**src/rtl/lc3_mem_ctrl_if.sv**
```systemverilog
// Bundle of channel request/response and memory bus signals for lc3_mem_ctrl.
// master: the controller side. slave: the requesters plus the memory.
interface lc3_mem_ctrl_if #(
  parameter int NUM_CH = 2,
  parameter int ADDR_W = 16,
  parameter int DATA_W = 16
);
  logic [NUM_CH-1:0]        ch_req;
  logic [NUM_CH-1:0]        ch_we;
  logic [NUM_CH*ADDR_W-1:0] ch_addr;
  logic [NUM_CH*DATA_W-1:0] ch_wdata;
  logic [NUM_CH-1:0]        ch_done;
  logic [NUM_CH-1:0]        ch_err;
  logic [DATA_W-1:0]        rdata;
  logic                     mem_rd;
  logic                     mem_wr;
  logic [ADDR_W-1:0]        mem_addr;
  logic [DATA_W-1:0]        mem_wdata;
  logic [DATA_W-1:0]        mem_rdata;
  logic                     mem_complete;
  logic                     busy;

  modport master (
    input  ch_req, ch_we, ch_addr, ch_wdata, mem_rdata, mem_complete,
    output ch_done, ch_err, rdata, mem_rd, mem_wr, mem_addr, mem_wdata, busy
  );

  modport slave (
    output ch_req, ch_we, ch_addr, ch_wdata, mem_rdata, mem_complete,
    input  ch_done, ch_err, rdata, mem_rd, mem_wr, mem_addr, mem_wdata, busy
  );
endinterface

```
**src/rtl/lc3_mem_ctrl.sv**
```systemverilog
// LC-3 memory controller: round-robin arbitration of NUM_CH requesters onto a
// single memory port, with a per-access timeout. IDLE -> ACCESS -> RELEASE.
// All outputs come straight from flops.
module lc3_mem_ctrl #(
  parameter int NUM_CH  = 2,
  parameter int ADDR_W  = 16,
  parameter int DATA_W  = 16,
  parameter int TIMEOUT = 255
) (
  input logic           clock,
  input logic           reset,
  lc3_mem_ctrl_if.master bus
);
  localparam int CH_W  = (NUM_CH > 1) ? $clog2(NUM_CH) : 1;
  localparam int CNT_W = $clog2(TIMEOUT + 1);

  typedef enum logic [1:0] {IDLE, ACCESS, RELEASE} state_t;

  state_t              state_q, state_d;
  logic [CH_W-1:0]     gnt_q, gnt_d;
  logic [CH_W-1:0]     last_grant_q, last_grant_d;
  logic                we_q, we_d;
  logic [ADDR_W-1:0]   addr_q, addr_d;
  logic [DATA_W-1:0]   wdata_q, wdata_d;
  logic [DATA_W-1:0]   rdata_q, rdata_d;
  logic                rd_q, rd_d;
  logic                wr_q, wr_d;
  logic [NUM_CH-1:0]   done_q, done_d;
  logic [NUM_CH-1:0]   err_q, err_d;
  logic [CNT_W-1:0]    cnt_q, cnt_d;
  logic                busy_q, busy_d;

  logic [CH_W-1:0]     pick;
  logic [CH_W-1:0]     idx;
  logic                found;

  // Round-robin pick: first requester above last_grant, wrapping to 0.
  always_comb begin
    pick  = last_grant_q;
    idx   = '0;
    found = 1'b0;
    for (int i = 1; i <= NUM_CH; i++) begin
      idx = CH_W'((int'(last_grant_q) + i) % NUM_CH);
      if (!found && bus.ch_req[idx]) begin
        pick  = idx;
        found = 1'b1;
      end
    end
  end

  // Next-state and registered-output computation.
  always_comb begin
    state_d      = state_q;
    gnt_d        = gnt_q;
    last_grant_d = last_grant_q;
    we_d         = we_q;
    addr_d       = addr_q;
    wdata_d      = wdata_q;
    rdata_d      = rdata_q;
    rd_d         = rd_q;
    wr_d         = wr_q;
    done_d       = '0;
    err_d        = '0;
    cnt_d        = cnt_q;
    case (state_q)
      IDLE: begin
        // A late acknowledge still on the bus blocks a new grant.
        if (found && !bus.mem_complete) begin
          gnt_d   = pick;
          we_d    = bus.ch_we[pick];
          addr_d  = bus.ch_addr[int'(pick)*ADDR_W +: ADDR_W];
          wdata_d = bus.ch_wdata[int'(pick)*DATA_W +: DATA_W];
          rd_d    = ~bus.ch_we[pick];
          wr_d    = bus.ch_we[pick];
          cnt_d   = CNT_W'(1);  // counts ACCESS cycles, this is the first
          state_d = ACCESS;
        end
      end
      ACCESS: begin
        // Completion is checked first so it wins over a same-cycle timeout.
        if (bus.mem_complete) begin
          if (!we_q) rdata_d = bus.mem_rdata;
          rd_d          = 1'b0;
          wr_d          = 1'b0;
          done_d[gnt_q] = 1'b1;
          last_grant_d  = gnt_q;
          state_d       = RELEASE;
        end else if (cnt_q == CNT_W'(TIMEOUT)) begin
          rd_d         = 1'b0;
          wr_d         = 1'b0;
          err_d[gnt_q] = 1'b1;
          last_grant_d = gnt_q;
          state_d      = RELEASE;
        end else begin
          cnt_d = cnt_q + CNT_W'(1);
        end
      end
      RELEASE: begin
        cnt_d   = '0;
        state_d = IDLE;
      end
      default: state_d = IDLE;
    endcase
    busy_d = (state_d != IDLE);
  end

  // State and output registers; reset abandons any access in flight.
  always_ff @(posedge clock or posedge reset) begin
    if (reset) begin
      state_q      <= IDLE;
      gnt_q        <= '0;
      last_grant_q <= CH_W'(NUM_CH - 1);
      we_q         <= 1'b0;
      addr_q       <= '0;
      wdata_q      <= '0;
      rdata_q      <= '0;
      rd_q         <= 1'b0;
      wr_q         <= 1'b0;
      done_q       <= '0;
      err_q        <= '0;
      cnt_q        <= '0;
      busy_q       <= 1'b0;
    end else begin
      state_q      <= state_d;
      gnt_q        <= gnt_d;
      last_grant_q <= last_grant_d;
      we_q         <= we_d;
      addr_q       <= addr_d;
      wdata_q      <= wdata_d;
      rdata_q      <= rdata_d;
      rd_q         <= rd_d;
      wr_q         <= wr_d;
      done_q       <= done_d;
      err_q        <= err_d;
      cnt_q        <= cnt_d;
      busy_q       <= busy_d;
    end
  end

  assign bus.ch_done   = done_q;
  assign bus.ch_err    = err_q;
  assign bus.rdata     = rdata_q;
  assign bus.mem_rd    = rd_q;
  assign bus.mem_wr    = wr_q;
  assign bus.mem_addr  = addr_q;
  assign bus.mem_wdata = wdata_q;
  assign bus.busy      = busy_q;
endmodule

```
**src/flat_wrapper.sv**
```systemverilog
// flat-port wrapper written by rule: the top's interface ports become plain ports
module lc3_mem_ctrl_flat 
#(
  parameter int NUM_CH  = 2,
  parameter int ADDR_W  = 16,
  parameter int DATA_W  = 16,
  parameter int TIMEOUT = 255
)
  (clock, reset, bus_ch_req, bus_ch_we, bus_ch_addr, bus_ch_wdata, bus_mem_rdata, bus_mem_complete, bus_ch_done, bus_ch_err, bus_rdata, bus_mem_rd, bus_mem_wr, bus_mem_addr, bus_mem_wdata, bus_busy);
  lc3_mem_ctrl_if #(.NUM_CH(NUM_CH), .ADDR_W(ADDR_W), .DATA_W(DATA_W)) bus_i ();
  input logic clock;
  input logic reset;
  input wire logic [$bits(bus_i.ch_req)-1:0] bus_ch_req;
  input wire logic [$bits(bus_i.ch_we)-1:0] bus_ch_we;
  input wire logic [$bits(bus_i.ch_addr)-1:0] bus_ch_addr;
  input wire logic [$bits(bus_i.ch_wdata)-1:0] bus_ch_wdata;
  input wire logic [$bits(bus_i.mem_rdata)-1:0] bus_mem_rdata;
  input wire logic [$bits(bus_i.mem_complete)-1:0] bus_mem_complete;
  output wire logic [$bits(bus_i.ch_done)-1:0] bus_ch_done;
  output wire logic [$bits(bus_i.ch_err)-1:0] bus_ch_err;
  output wire logic [$bits(bus_i.rdata)-1:0] bus_rdata;
  output wire logic [$bits(bus_i.mem_rd)-1:0] bus_mem_rd;
  output wire logic [$bits(bus_i.mem_wr)-1:0] bus_mem_wr;
  output wire logic [$bits(bus_i.mem_addr)-1:0] bus_mem_addr;
  output wire logic [$bits(bus_i.mem_wdata)-1:0] bus_mem_wdata;
  output wire logic [$bits(bus_i.busy)-1:0] bus_busy;
  assign bus_i.ch_req = bus_ch_req;
  assign bus_i.ch_we = bus_ch_we;
  assign bus_i.ch_addr = bus_ch_addr;
  assign bus_i.ch_wdata = bus_ch_wdata;
  assign bus_i.mem_rdata = bus_mem_rdata;
  assign bus_i.mem_complete = bus_mem_complete;
  assign bus_ch_done = bus_i.ch_done;
  assign bus_ch_err = bus_i.ch_err;
  assign bus_rdata = bus_i.rdata;
  assign bus_mem_rd = bus_i.mem_rd;
  assign bus_mem_wr = bus_i.mem_wr;
  assign bus_mem_addr = bus_i.mem_addr;
  assign bus_mem_wdata = bus_i.mem_wdata;
  assign bus_busy = bus_i.busy;
  lc3_mem_ctrl #(.NUM_CH(NUM_CH), .ADDR_W(ADDR_W), .DATA_W(DATA_W), .TIMEOUT(TIMEOUT)) u_core (.clock(clock), .reset(reset), .bus(bus_i));
endmodule
```
**config.mk**
```make
export PLATFORM = ihp-sg13g2
export DESIGN_NAME = lc3_mem_ctrl_flat
export DESIGN_NICKNAME = d
export VERILOG_FILES = /design/src/rtl/lc3_mem_ctrl_if.sv /design/src/rtl/lc3_mem_ctrl.sv /design/src/flat_wrapper.sv
export SDC_FILE = /design/constraint.sdc
export NUM_CORES = 1
export LEC_CHECK = 0
export BUFFER_PORTS_ARGS = -buffer_cell sg13g2_buf_2
export CAP_MARGIN = 5
export CORE_UTILIZATION = 35
export CTS_CLUSTER_DIAMETER = 50
export DETAILED_ROUTE_END_ITERATION = 10
export HOLD_SLACK_MARGIN = 0.12
export PLACE_DENSITY = 0.58
export SLEW_MARGIN = 20
export SYNTH_ARGS = -nofsm -noshare
export SYNTH_HDL_FRONTEND = slang
export SYNTH_SLANG_ARGS = --single-unit
```
**constraint.sdc**
```tcl
create_clock -name clock -period 1.9 [get_ports clock]
set_input_delay 0.095 -clock clock [delete_from_list [all_inputs] [get_ports clock]]
set_output_delay 0.095 -clock clock [all_outputs]
set_load 0.02 [all_outputs]
```
Yosys cells after proc, flatten, opt, wreduce, memory -nomap -nowiden
Index checks and enable logic that the tools add are counted.
{"block": "classes", "addsub": 3, "n_lt_le_gt_ge": 5, "eq_ne": 7, "shift": 2, "mux": 33, "n_bitwise": 2, "n_reduce_logical": 15}
{"op": "32-bit by 6-bit indexed part select with 16-bit output", "n": 2}
{"op": "8-bit two-way mux", "n": 3}
{"op": "8-bit case mux with 3 select lines", "n": 1}
{"op": "1-bit two-way mux", "n": 17}
{"op": "2-bit two-way mux", "n": 8}
{"op": "8-bit by 1-bit adder with 8-bit output, second input constant", "n": 1}
{"op": "8-bit == test, second input constant", "n": 1}
{"op": "1-bit by 2-bit < comparator with 1-bit output, second input constant", "n": 4}
{"op": "3-bit AND reduction", "n": 2}
{"op": "2-bit nonzero test", "n": 3}
{"op": "2-bit inequality test, second input constant", "n": 2}
{"op": "1-bit case mux with 2 select lines", "n": 2}
{"op": "2-bit case mux with 2 select lines", "n": 1}
{"op": "2-bit AND reduction", "n": 2}
{"op": "4-bit AND reduction", "n": 1}
{"op": "1-bit logical AND", "n": 3}
{"op": "3-bit by 2-bit inequality test with 1-bit output, second input constant", "n": 1}
{"op": "3-bit nonzero test", "n": 1}
{"op": "1-bit adder, second input constant", "n": 2}
{"op": "2-bit by 1-bit == test with 1-bit output, second input constant", "n": 1}
{"op": "2-bit == test, second input constant", "n": 1}
{"op": "1-bit zero test", "n": 2}
{"op": "2-bit zero test", "n": 1}
{"op": "2-bit by 1-bit inequality test with 1-bit output, second input constant", "n": 1}
{"op": "other kinds (3)", "n": 4}
{"block": "totals", "regBits": 68, "out_inout_bits": 55}

Logic depth before layout (Yosys ltp)
Gate-level depths: netlist (run 1).
{"block": "logic_depth", "ltp_word": 12, "depth_mapped": 6}

Worst setup path after synthesis (run 1)
Ideal clock, no wire load.
{"block": "synth_timing", "path_type": "register to register", "start": "register u_core.state_q[0]", "end": "register u_core.rdata_q[0], in the netlist u_core.bus.rdata[0]", "setup_time_ns": 0.122, "arrival_ns": 0.934, "required_ns": 1.778, "slack_ns": 0.844, "stages_incl_launch_ff": 6, "period_less_slack_ns": 1.056, "cell_sequence": "dfrbpq_1 -> nor2b_2 -> nand2_2 -> nor2_2 -> buf_8 -> mux2_1"}
{"block": "synth_via", "elab_chain_cells": 2}
{"item": "from (decl)", "line": "lc3_mem_ctrl.sv:19", "text": "state_t state_q, state_d;"}
{"item": "from (signal assigned)", "line": "lc3_mem_ctrl.sv:124", "text": "state_q <= state_d;"}
{"item": "2-bit by 1-bit == test with 1-bit output", "line": "lc3_mem_ctrl.sv:65", "text": "case (state_q)"}
{"item": "3-bit AND reduction (no source line)"}
{"item": "to (signal assigned)", "line": "lc3_mem_ctrl.sv:130", "text": "rdata_q <= rdata_d;"}
{"item": "to (decl)", "line": "lc3_mem_ctrl.sv:25", "text": "logic [DATA_W-1:0] rdata_q, rdata_d;"}
Every way passes these cells.
A chain may end at the register's enable or synchronous reset.

Worst setup path in the final report (run 1)
{"block": "layout_timing", "start": "register u_core.last_grant_q", "end": "register u_core.wdata_q[6], in the netlist u_core.bus.mem_wdata[6]"}
{"block": "layout_via", "elab_chain_cells": 9, "word_cells_on_any_way": 15, "cone_classes": "add/sub: 2; shift: 1; mux: 8; reduce/logical: 4"}
{"item": "from (decl)", "line": "lc3_mem_ctrl.sv:21", "text": "logic [CH_W-1:0] last_grant_q, last_grant_d;"}
{"item": "from (signal assigned)", "line": "lc3_mem_ctrl.sv:112", "text": "last_grant_q <= CH_W'(NUM_CH - 1);"}
{"item": "from (signal assigned)", "line": "lc3_mem_ctrl.sv:126", "text": "last_grant_q <= last_grant_d;"}
{"item": "parallel branches: the longest is 9 deep, another holds 1-bit adder"}
{"item": "to (signal assigned)", "line": "lc3_mem_ctrl.sv:129", "text": "wdata_q <= wdata_d;"}
{"item": "to (decl)", "line": "lc3_mem_ctrl.sv:24", "text": "logic [DATA_W-1:0] wdata_q, wdata_d;"}
Parallel ways; which one is timed is not known. The select of a mux whose other input is x is not followed.

==> results of run 1 <==
worst paths after layout:
path,startpoint,to,depth (start not counted)
max,u_core.last_grant_q,u_core.bus.mem_wdata[6],6
min,reset,u_core.we_q,2
max reg2reg,u_core.last_grant_q,u_core.bus.mem_wdata[6],6
min reg2reg,u_core.cnt_q[7],u_core.cnt_q[7],2
max in group asynchronous,reset,u_core.bus.rdata[7],5
min in group clock,bus_ch_req[0],u_core.cnt_q[0],5
worst register-to-register path, stage delays in order, from the launching register on:
cell           delay, ns
dfrbpq_1            0.18
mux2_1              0.20
buf_2               0.17
buf_1               0.19
mux2_1              0.20
dlygate4sd3_1       0.39
mux2_1              0.12
sequential cells by signal, summed over array words and instances, names as in the netlist:
name and cells:
u_core.bus.mem_wr 1, u_core.last_grant_q 1, u_core.bus.mem_addr 16, u_core.state_q 2, u_core.bus.mem_rd 1, u_core.bus.rdata 16, u_core.we_q 1, u_core.bus.busy 1
u_core.bus.ch_done 2, u_core.gnt_q 1, u_core.cnt_q 8, u_core.bus.ch_err 2, u_core.bus.mem_wdata 16
metal layers:
metal / track usage / share of wire / vias up
Metal5: 0 / 0 / -
Metal2: 0.173 / 0.53 / 1190
Metal1: - / - / 1440
Metal3: 0.112 / 0.46 / 30
Metal4: 0 / 0.013 / 0
timing repair:
item	in CTS	in global routing
hold buffers	83	0
setup buffers	0	0
endpoints found under the setup margin	0	0
endpoints found under the hold margin	58	0
synthesized netlist by cell type:
master / count / share of area
nand3_1: 2 / 0.0032
nor2_2: 1 / 0.0019
buf_8: 1 / 0.0041
mux2_1: 79 / 0.25
a221oi_1: 2 / 0.0051
nor2_1: 7 / 0.0089
a21oi_1: 11 / 0.017
and4_2: 1 / 0.0029
and4_1: 3 / 0.0076
or2_1: 2 / 0.0032
a21o_1: 7 / 0.016
nand2_1: 6 / 0.0076
mux2_2: 6 / 0.021
o21ai_1: 5 / 0.0079
and2_1: 2 / 0.0032
nand2_2: 1 / 0.0019
buf_2: 7 / 0.011
nor2b_2: 1 / 0.0022
buf_1: 1 / 0.0013
nor3_1: 8 / 0.013
inv_1: 8 / 0.0076
dfrbpq_1: 68 / 0.58
nand4_1: 2 / 0.0038
and3_1: 2 / 0.0045
buf_4: 3 / 0.0076
or3_2: 1 / 0.0025
cell families (layout without fill, tap and decap cells):
family                 count (synthesis)  in the layout
buffers and inverters                 20            291
muxes                                 85             85
and+or+nand+nor                       39             39
AOI/OAI and AO/OA                     25             25
DFF                                   68             68
layout make-up:
type                       instances  area [µm²]
fill                             816        6980
sequential                        68        3330
timing repair buffer             254        2860
multi-input combinational        149        2190
clock buffer                      17         392
clock inverter                    12        65.3
inverter                           8        43.5
power by group through the flow:
stage	Clock (mW)	Combinational [mW]	Sequential [mW]
2_1_floorplan	0	0.656	3.22
3_3_place_gp	0	1.55	2.95
3_5_place_dp	0	1.56	2.95
4_1_cts	1.08	1.78	2.94
5_1_grt	1.15	1.89	2.99
6_report	1.05	1.76	2.93
stage by stage:
stage                     hold slack (ns)  utilization
after floorplan                     0.200            -
after global placement              0.284        0.446
after detailed placement            0.284        0.446
after CTS                           0.135        0.560
after global routing                0.139        0.560
final                               0.130        0.560
==> impl_metrics.env, run 1 <==
export IMPL_wl_metal2_um=7070
export IMPL_die_x_um=163
export IMPL_cts_resized_gates=0
export IMPL_crit_top_cell="mux2_1"
export IMPL_route_metal3_wl_um=6070
export IMPL_dp_final_hpwl_um=9650
export IMPL_grt_pass1_wl_um=20400
export IMPL_routedWlPerCell_um=26.2
export IMPL_avgSynthCellArea_um2=24.1
export IMPL_fin_crit_sh=0.829
export IMPL_hold_viol=0
export IMPL_final_cell_mix="buf_2, dlygate4sd3_1, mux2_1"
export IMPL_vias=2660
export IMPL_final_area_um2=8890
export IMPL_status="complete, but fails checks"
export IMPL_drt_iter0_markers=109
export IMPL_violations="max-fanout violations"
export IMPL_wl_um=13300
export IMPL_syn_to_final_growth_pct=55.7
export IMPL_ys_seq_area_frac=0.584
export IMPL_synth_nets=324
export IMPL_grt_overflow=0
export IMPL_core_um2=15900
export IMPL_synth_warnings=1
export IMPL_place_gp_congestion=0.573
export IMPL_fmaxAchievable_ghz=0.635
export IMPL_portBuffers=141
export IMPL_p_per_area_nw_per_um2=647
export IMPL_cts_inserted_buffers=17
export IMPL_synth_simple_area_share=0.0661
export IMPL_muxShareOfSynthArea=0.272
export IMPL_syn_inst=237
export IMPL_rsz0062_at_grt="false"
export IMPL_synth_compound_area_share=0.0461
export IMPL_wl_metal4_um=169
export IMPL_slowest_stage="dlygate4sd3_1"
export IMPL_setup_viol=0
export IMPL_drtPass1Iterations=4
export IMPL_combPwrFrac=0.307
export IMPL_dpl_cell_area_um2=7070
export IMPL_root_buffer="buf_4"
export IMPL_synth_cell_types=26
export IMPL_p_switching_mw=1.38
export IMPL_cts_sinks=68
export IMPL_clkTransAtPathRegs_ns=0.03
export IMPL_first_global_vias=2983
export IMPL_switching_share=0.239
export IMPL_fin_skew_ns=0.00622
export IMPL_grt_start_max_net_pins=17
export IMPL_clk_path_buf_depth=2
export IMPL_criticalPathCategory="register to register"
export IMPL_r2r_slack_ns=0.33
export IMPL_min_path_type="input pin to asynchronous set/reset pin"
export IMPL_die_y_um=163
export IMPL_vias_per_cell=5.24
export IMPL_num_rows=33
export IMPL_cp_end_kind="register"
export IMPL_p_int_mw=4.38
export IMPL_drc=0
export IMPL_pwr_share_clk=0.183
export IMPL_required_ns=2.11
export IMPL_ir_drop_mv=4.97
export IMPL_finalPower_mw=5.75
export IMPL_finalNonFillerCells=508
export IMPL_leakagePower_nw=520
export IMPL_relSlewSlack=0.885
export IMPL_setup_ws_ns=0.325
export IMPL_place_inst=396
export IMPL_fin_crit_ns=1.57
export IMPL_postRouteAntennaNets=0
export IMPL_seq_power_share=0.510
export IMPL_dp_slack_ns=0.520
export IMPL_diodes=0
export IMPL_start_util=0.360
export IMPL_cts_tree="built"
export IMPL_drv_fanout=1
export IMPL_dieArea_um2=26500
export IMPL_layout_commonest_cell="buf_2"
export IMPL_ctsHtreeMaxLevel=4
export IMPL_drv_cap=0
export IMPL_antenna_found_initial=0
export IMPL_synth_ff_latch_count=68
export IMPL_synth_comb_area_leader="multiplexers"
export IMPL_grt_usage=0.0696
export IMPL_worstSetupStartpointType="register"
export IMPL_ioPinCount=142
export IMPL_critPathMaxFanout=8
export IMPL_synthesis_area_um2=5710
export IMPL_fin_nets=585
export IMPL_tap_cells=0
export IMPL_tns_ns=0
export IMPL_cp_arrival_ns=1.79
export IMPL_cp_cell_sequence="mux2_1 -> buf_2 -> buf_1 -> mux2_1 -> dlygate4sd3_1 -> mux2_1"
export IMPL_cp_top_family="buffers and inverters"
export IMPL_worstSkewPairLatency_ns=0.33
export IMPL_synth_xor_area_frac=0
export IMPL_drive_gt1_frac=0.343
export IMPL_path_buf_inv=3
export IMPL_slowest_delay_ns=0.39
export IMPL_drv_slew=0
export IMPL_worstMarginPinSlew_ns=0.288
(Power assumes the default switching activity.)
==> run 2, diff against run 1 <==
--- a/config.mk
+++ b/config.mk
@@ -11,7 +11,7 @@
 export CTS_CLUSTER_DIAMETER = 50
 export DETAILED_ROUTE_END_ITERATION = 10
 export HOLD_SLACK_MARGIN = 0.12
-export PLACE_DENSITY = 0.58
+export PLACE_DENSITY = 0.6
 export SLEW_MARGIN = 20
 export SYNTH_ARGS = -nofsm -noshare
 export SYNTH_HDL_FRONTEND = slang
==> constraint.sdc (replaced) <==
create_clock -name clock -period 1.4 [get_ports clock]
set_input_delay 0.07 -clock clock [delete_from_list [all_inputs] [get_ports clock]]
set_output_delay 0.07 -clock clock [all_outputs]
set_load 0.02 [all_outputs]
==> run 2 against run 1 <==
Effect of this change: the flow still finishes with violations (max-fanout violations); clock skew about the same; routed wire length grew 2.9%; via count fell by 0.34%; sequential power grew 35%; combinational power up 30%; design area is 0.57% higher; utilization grew 0.32 points; sequential share of layout area is 0.21 points lower; total power grew 34%; setup slack worse by 0.27 ns; register-to-register slack worse by 0.27 ns; clock-buffer cell count did not move; critical path type is now input pin to register; critical endpoint is now u_core.bus.mem_wdata[8]; largest cell class unchanged; highest routed layer unchanged.
==> impl_metrics.env, run 2 (synthesis gave the netlist of run 1 again) <==
export IMPL_worstSkewPairLatency_ns=0.33
export IMPL_num_rows=33
export IMPL_slowest_delay_ns=0.38
export IMPL_root_buffer="buf_4"
export IMPL_setup_viol=0
export IMPL_tap_cells=0
export IMPL_cp_arrival_ns=1.55
export IMPL_core_um2=15900
export IMPL_first_global_vias=2964
export IMPL_antenna_found_initial=0
export IMPL_drtPass1Iterations=4
export IMPL_fin_util=0.563
export IMPL_drv_slew=0
export IMPL_grt_usage=0.0707
export IMPL_diodes=0
export IMPL_setup_ws_ns=0.0591
export IMPL_p_per_area_nw_per_um2=862
export IMPL_r2r_cells=5
export IMPL_use_metal3=0.117
export IMPL_vias_per_cell=5.21
export IMPL_worstMarginPinSlew_ns=0.244
export IMPL_rsz0062_at_grt="false"
export IMPL_fmaxAchievable_ghz=0.746
export IMPL_fin_nets=586
export IMPL_hold_buffers=86
export IMPL_slowest_stage="dlygate4sd3_1"
export IMPL_critPathMaxFanout=8
export IMPL_routedWlPerCell_um=26.9
export IMPL_grt_pass1_wl_um=20600
export IMPL_place_gp_congestion=0.596
export IMPL_min_path_cells=4
export IMPL_cp_top_family="buffers and inverters"
export IMPL_drt_iter0_markers=116
export IMPL_drive_gt1_frac=0.344
export IMPL_ir_drop_mv=8.32
export IMPL_fin_skew_ns=0.00625
export IMPL_worstSetupStartpointType="input pin"
export IMPL_ioPinCount=142
export IMPL_startpoint="bus_ch_req[0]"
export IMPL_die_x_um=163
export IMPL_grt_start_max_net_pins=17
export IMPL_hold_viol=0
export IMPL_crit_top_cell="mux2_1"
export IMPL_endpoint="u_core.bus.mem_wdata[8]"
export IMPL_drc=0
export IMPL_cts_tree="built"
export IMPL_cp_num_cells=8
export IMPL_drv_fanout=1
export IMPL_fin_crit_sh=0.958
export IMPL_min_path_type="input pin to register"
export IMPL_fin_crit_ns=1.34
export IMPL_layout_commonest_cell="buf_2"
export IMPL_finalNonFillerCells=509
export IMPL_cts_resized_gates=0
export IMPL_dieArea_um2=26500
export IMPL_final_cell_mix="buf_2, dlygate4sd3_1, mux2_1"
export IMPL_criticalPathCategory="input pin to register"
export IMPL_use_metal2=0.172
export IMPL_portBuffers=141
export IMPL_grt_overflow=0
export IMPL_r2r_slack_ns=0.06
export IMPL_leakagePower_nw=519
export IMPL_clkTransAtPathRegs_ns=0.03
export IMPL_cp_end_kind="register"
export IMPL_use_metal4=0
export IMPL_required_ns=1.61
export IMPL_violations="max-fanout violations"
export IMPL_cts_setup_buffers=0
export IMPL_start_util=0.360
export IMPL_timing_rr_end="u_core.bus.mem_wdata[8]"
export IMPL_ctsHtreeMaxLevel=4
export IMPL_relSlewSlack=0.903
export IMPL_vias=2651
export IMPL_cts_sinks=68
export IMPL_r2r_start="u_core.last_grant_q"
export IMPL_place_inst=394
export IMPL_cp_cell_sequence="dlygate4sd3_1 -> buf_2 -> inv_1 -> mux2_1 -> buf_8 -> mux2_1 -> dlygate4sd3_1 -> mux2_1"
export IMPL_cts_inserted_buffers=17
export IMPL_path_buf_inv=5
export IMPL_wl_um=13700
export IMPL_drv_cap=0
export IMPL_dp_slack_ns=0.179
export IMPL_status="complete, but fails checks"
export IMPL_finalPower_mw=7.70
export IMPL_postRouteAntennaNets=0
export IMPL_die_y_um=163
export IMPL_tns_ns=0
export IMPL_dp_final_hpwl_um=9580
export IMPL_top_usage_layer="Metal2"
export IMPL_clk_path_buf_depth=2
export IMPL_syn_to_final_growth_pct=56.6
[run 2: changes by cell type in the layout (fill, tap and decap cells not counted)]
cell and change:
dlygate4sd3_1 +3, buf_1 -2, buf_2 -1, buf_8 +1, inv_1 -1, inv_2 +1
[run 2: worst min-delay path, delay by kind of cell]
family / cells / cell delay [ns]
compound gates: 1 / 0.10
buf+inv: 1 / 0.06
simple gates: 2 / 0.19
[run 2: area by class of cell]
class | instances | area [µm²]
clock buffers | 17 | 392
clock inverters | 12 | 65.3
fillers | 810 | 6930
inverters | 8 | 45.4
multi-input cells | 149 | 2190
flip-flops and latches | 68 | 3330
repair buffers | 255 | 2910
[run 2: worst min-delay path by stage]
stage,from,end,slack [ns]
after global routing,bus_ch_req[1],u_core.bus.busy,0.18
after global placement,bus_mem_rdata[5],u_core.bus.rdata[5],0.26
final,bus_ch_req[1],u_core.bus.busy,0.17
after floorplan,bus_mem_complete,u_core.bus.ch_done[0],0.17
after detailed placement,bus_mem_rdata[4],u_core.bus.rdata[4],0.26
after CTS,bus_ch_req[1],u_core.bus.busy,0.16
[run 2: metal layers]
metal | share of wire | routed length [µm] | vias to the layer above
Metal1 | - | - | 1439
Metal2 | 0.53 | 7220 | 1190
Metal3 | 0.47 | 6380 | 22
Metal4 | 0.0078 | 107 | 0
Metal5 | 0 | 0 | -
[run 2: where the power goes]
part	internal (mW)	total, mW	switching [mW]
clock network	0.884	1.43	0.548
registers	3.70	3.97	0.272
logic	1.26	2.29	1.04
[run 2: per-stage QoR]
| step | cell area (µm²) | hold slack (ns) |
|---|---|---|
| floorplan | 5710 | 0.175 |
| global placement | 7080 | 0.260 |
| detailed placement | 7080 | 0.260 |
| CTS | 8940 | 0.163 |
| global route | 8940 | 0.176 |
| finish | 8940 | 0.168 |
==> run 3, diff against run 2 <==
--- a/config.mk
+++ b/config.mk
@@ -12,6 +12,7 @@
 export DETAILED_ROUTE_END_ITERATION = 10
 export HOLD_SLACK_MARGIN = 0.12
 export PLACE_DENSITY = 0.6
+export REMOVE_ABC_BUFFERS = 1
 export SLEW_MARGIN = 20
 export SYNTH_ARGS = -nofsm -noshare
 export SYNTH_HDL_FRONTEND = slang
==> run 3 against run 2 <==
Effect of this change: the run still ends with max-fanout violations unresolved; sequential power barely moved; via count rose by 3.8%; sequential share of layout area fell by 0.098 points; cell count rose by 0.39%; register-to-register slack barely moved; clock-buffer cell count did not move; critical path type unchanged; largest power group unchanged.
==> impl_metrics.env, run 3 (synthesis gave the netlist of run 1 again) <==
export IMPL_hold_viol=0
export IMPL_seqCellArea_um2=3330
export IMPL_leakagePower_nw=518
export IMPL_cp_arrival_ns=1.55
export IMPL_hold_path_startpoint="bus_ch_req[1]"
export IMPL_worstMarginPinSlew_ns=0.244
export IMPL_worstSkewPairLatency_ns=0.33
export IMPL_syn_to_final_growth_pct=57.0
export IMPL_worstSetupStartpointType="input pin"
export IMPL_setup_viol=0
export IMPL_cts_tree="built"
export IMPL_fin_crit_ns=1.34
export IMPL_holdWs_ns=0.182
export IMPL_num_rows=33
export IMPL_drtPass1Iterations=4
export IMPL_p_per_area_nw_per_um2=862
export IMPL_place_inst=396
export IMPL_routedWlPerCell_um=27.6
export IMPL_dp_final_hpwl_um=9530
export IMPL_cp_end_kind="register"
export IMPL_tap_cells=0
export IMPL_core_um2=15900
export IMPL_grt_pass1_wl_um=21500
export IMPL_relSlewSlack=0.903
export IMPL_fmaxAchievable_ghz=0.747
export IMPL_grt_overflow=0
export IMPL_fin_util=0.565
export IMPL_cts_inserted_buffers=17
export IMPL_criticalPathCategory="input pin to register"
export IMPL_vias=2751
export IMPL_finalNonFillerCells=511
export IMPL_root_buffer="buf_4"
export IMPL_wl_um=14100
export IMPL_grt_usage=0.0739
export IMPL_first_global_vias=3068
export IMPL_ctsHtreeMaxLevel=4
export IMPL_ir_drop_mv=7.48
export IMPL_dieArea_um2=26500
export IMPL_clk_path_buf_depth=2
export IMPL_postRouteAntennaNets=0
export IMPL_drt_iter0_markers=114
export IMPL_portBuffers=141
export IMPL_drv_fanout=1
export IMPL_vias_per_cell=5.38
export IMPL_clkTransAtPathRegs_ns=0.03
export IMPL_die_y_um=163
export IMPL_drc=0
export IMPL_die_x_um=163
export IMPL_min_path_type="input pin to register"
export IMPL_r2r_start="u_core.last_grant_q"
export IMPL_status="complete, but fails checks"
export IMPL_critPathMaxFanout=8
export IMPL_place_gp_congestion=0.580
export IMPL_fin_nets=588
export IMPL_antenna_found_initial=0
export IMPL_ioPinCount=142
export IMPL_grt_start_max_net_pins=17
export IMPL_final_cell_mix="buf_2, dlygate4sd3_1, mux2_1"
export IMPL_multi_input_comb_area_um2=2190
export IMPL_cts_sinks=68
export IMPL_fin_skew_ns=0.00398
export IMPL_nFillCells=805
export IMPL_cts_setup_buffers=0
export IMPL_diodes=0
export IMPL_fin_crit_sh=0.957
export IMPL_drv_slew=0
export IMPL_drv_cap=0
export IMPL_drive_gt1_frac=0.346
export IMPL_violations="max-fanout violations"
export IMPL_start_util=0.360
export IMPL_required_ns=1.61
export IMPL_layout_commonest_cell="buf_2"
export IMPL_rsz0062_at_grt="false"
export IMPL_startpoint="bus_ch_req[0]"
run 3: final cells by class:
cell class,count,area share
flip-flops and latches,68,0.372
inverters,8,0.00486
repair buffers,257,0.328
clock inverters,12,0.00729
multi-input cells,149,0.245
clock buffers,17,0.0437
run 3: power breakdown:
part           switching [mW]  total (mW)  internal (mW)
clock                   0.542        1.43          0.885
sequential              0.281        3.98           3.70
combinational            1.04        2.32           1.28
run 3: worst paths after layout:
kind	cells after the start	slack, ns	end
max reg2reg	6	0.06	u_core.bus.mem_wdata[14]
max	9	0.06	u_core.bus.mem_wdata[14]
min	4	0.18	u_core.bus.busy
min reg2reg	2	0.30	u_core.bus.mem_rd
max in group asynchronous	5	0.50	u_core.bus.mem_addr[14]
min in group asynchronous	3	0.47	u_core.bus.rdata[5]
run 3: metal layers:
layer / wire [µm] / vias up / track usage / part of all wire
Metal5: 6 / - / 0 / 0.00043
Metal2: 7560 / 1253 / 0.185 / 0.54
Metal3: 6200 / 51 / 0.117 / 0.44
Metal1: - / 1445 / - / -
Metal4: 345 / 2 / 0.00104 / 0.024
run 3: what timing repair did:
action,CTS,global route
hold endpoints to repair,63,0
resized for setup,0,2
setup endpoints to repair,0,4
hold buffers,86,0
run 3: through the flow:
stage	setup WS [ns]	cell area [µm²]	total power, mW	TNS [ns]
detailed placement	0.225	7100	6.13	0
finish	0.0609	8960	7.73	0
floorplan	-1.04	5570	5.26	-40.61
global placement	0.249	7100	6.10	0
global route	0.00650	8960	8.09	0
CTS	0.0402	8960	7.76	0
run 3: critical path, cell delays in order:
cell and delay (ns):
dlygate4sd3_1 0.37, buf_2 0.08, inv_1 0.03, mux2_1 0.12, buf_8 0.10, buf_2 0.10
mux2_1 0.17, dlygate4sd3_1 0.39, mux2_1 0.12
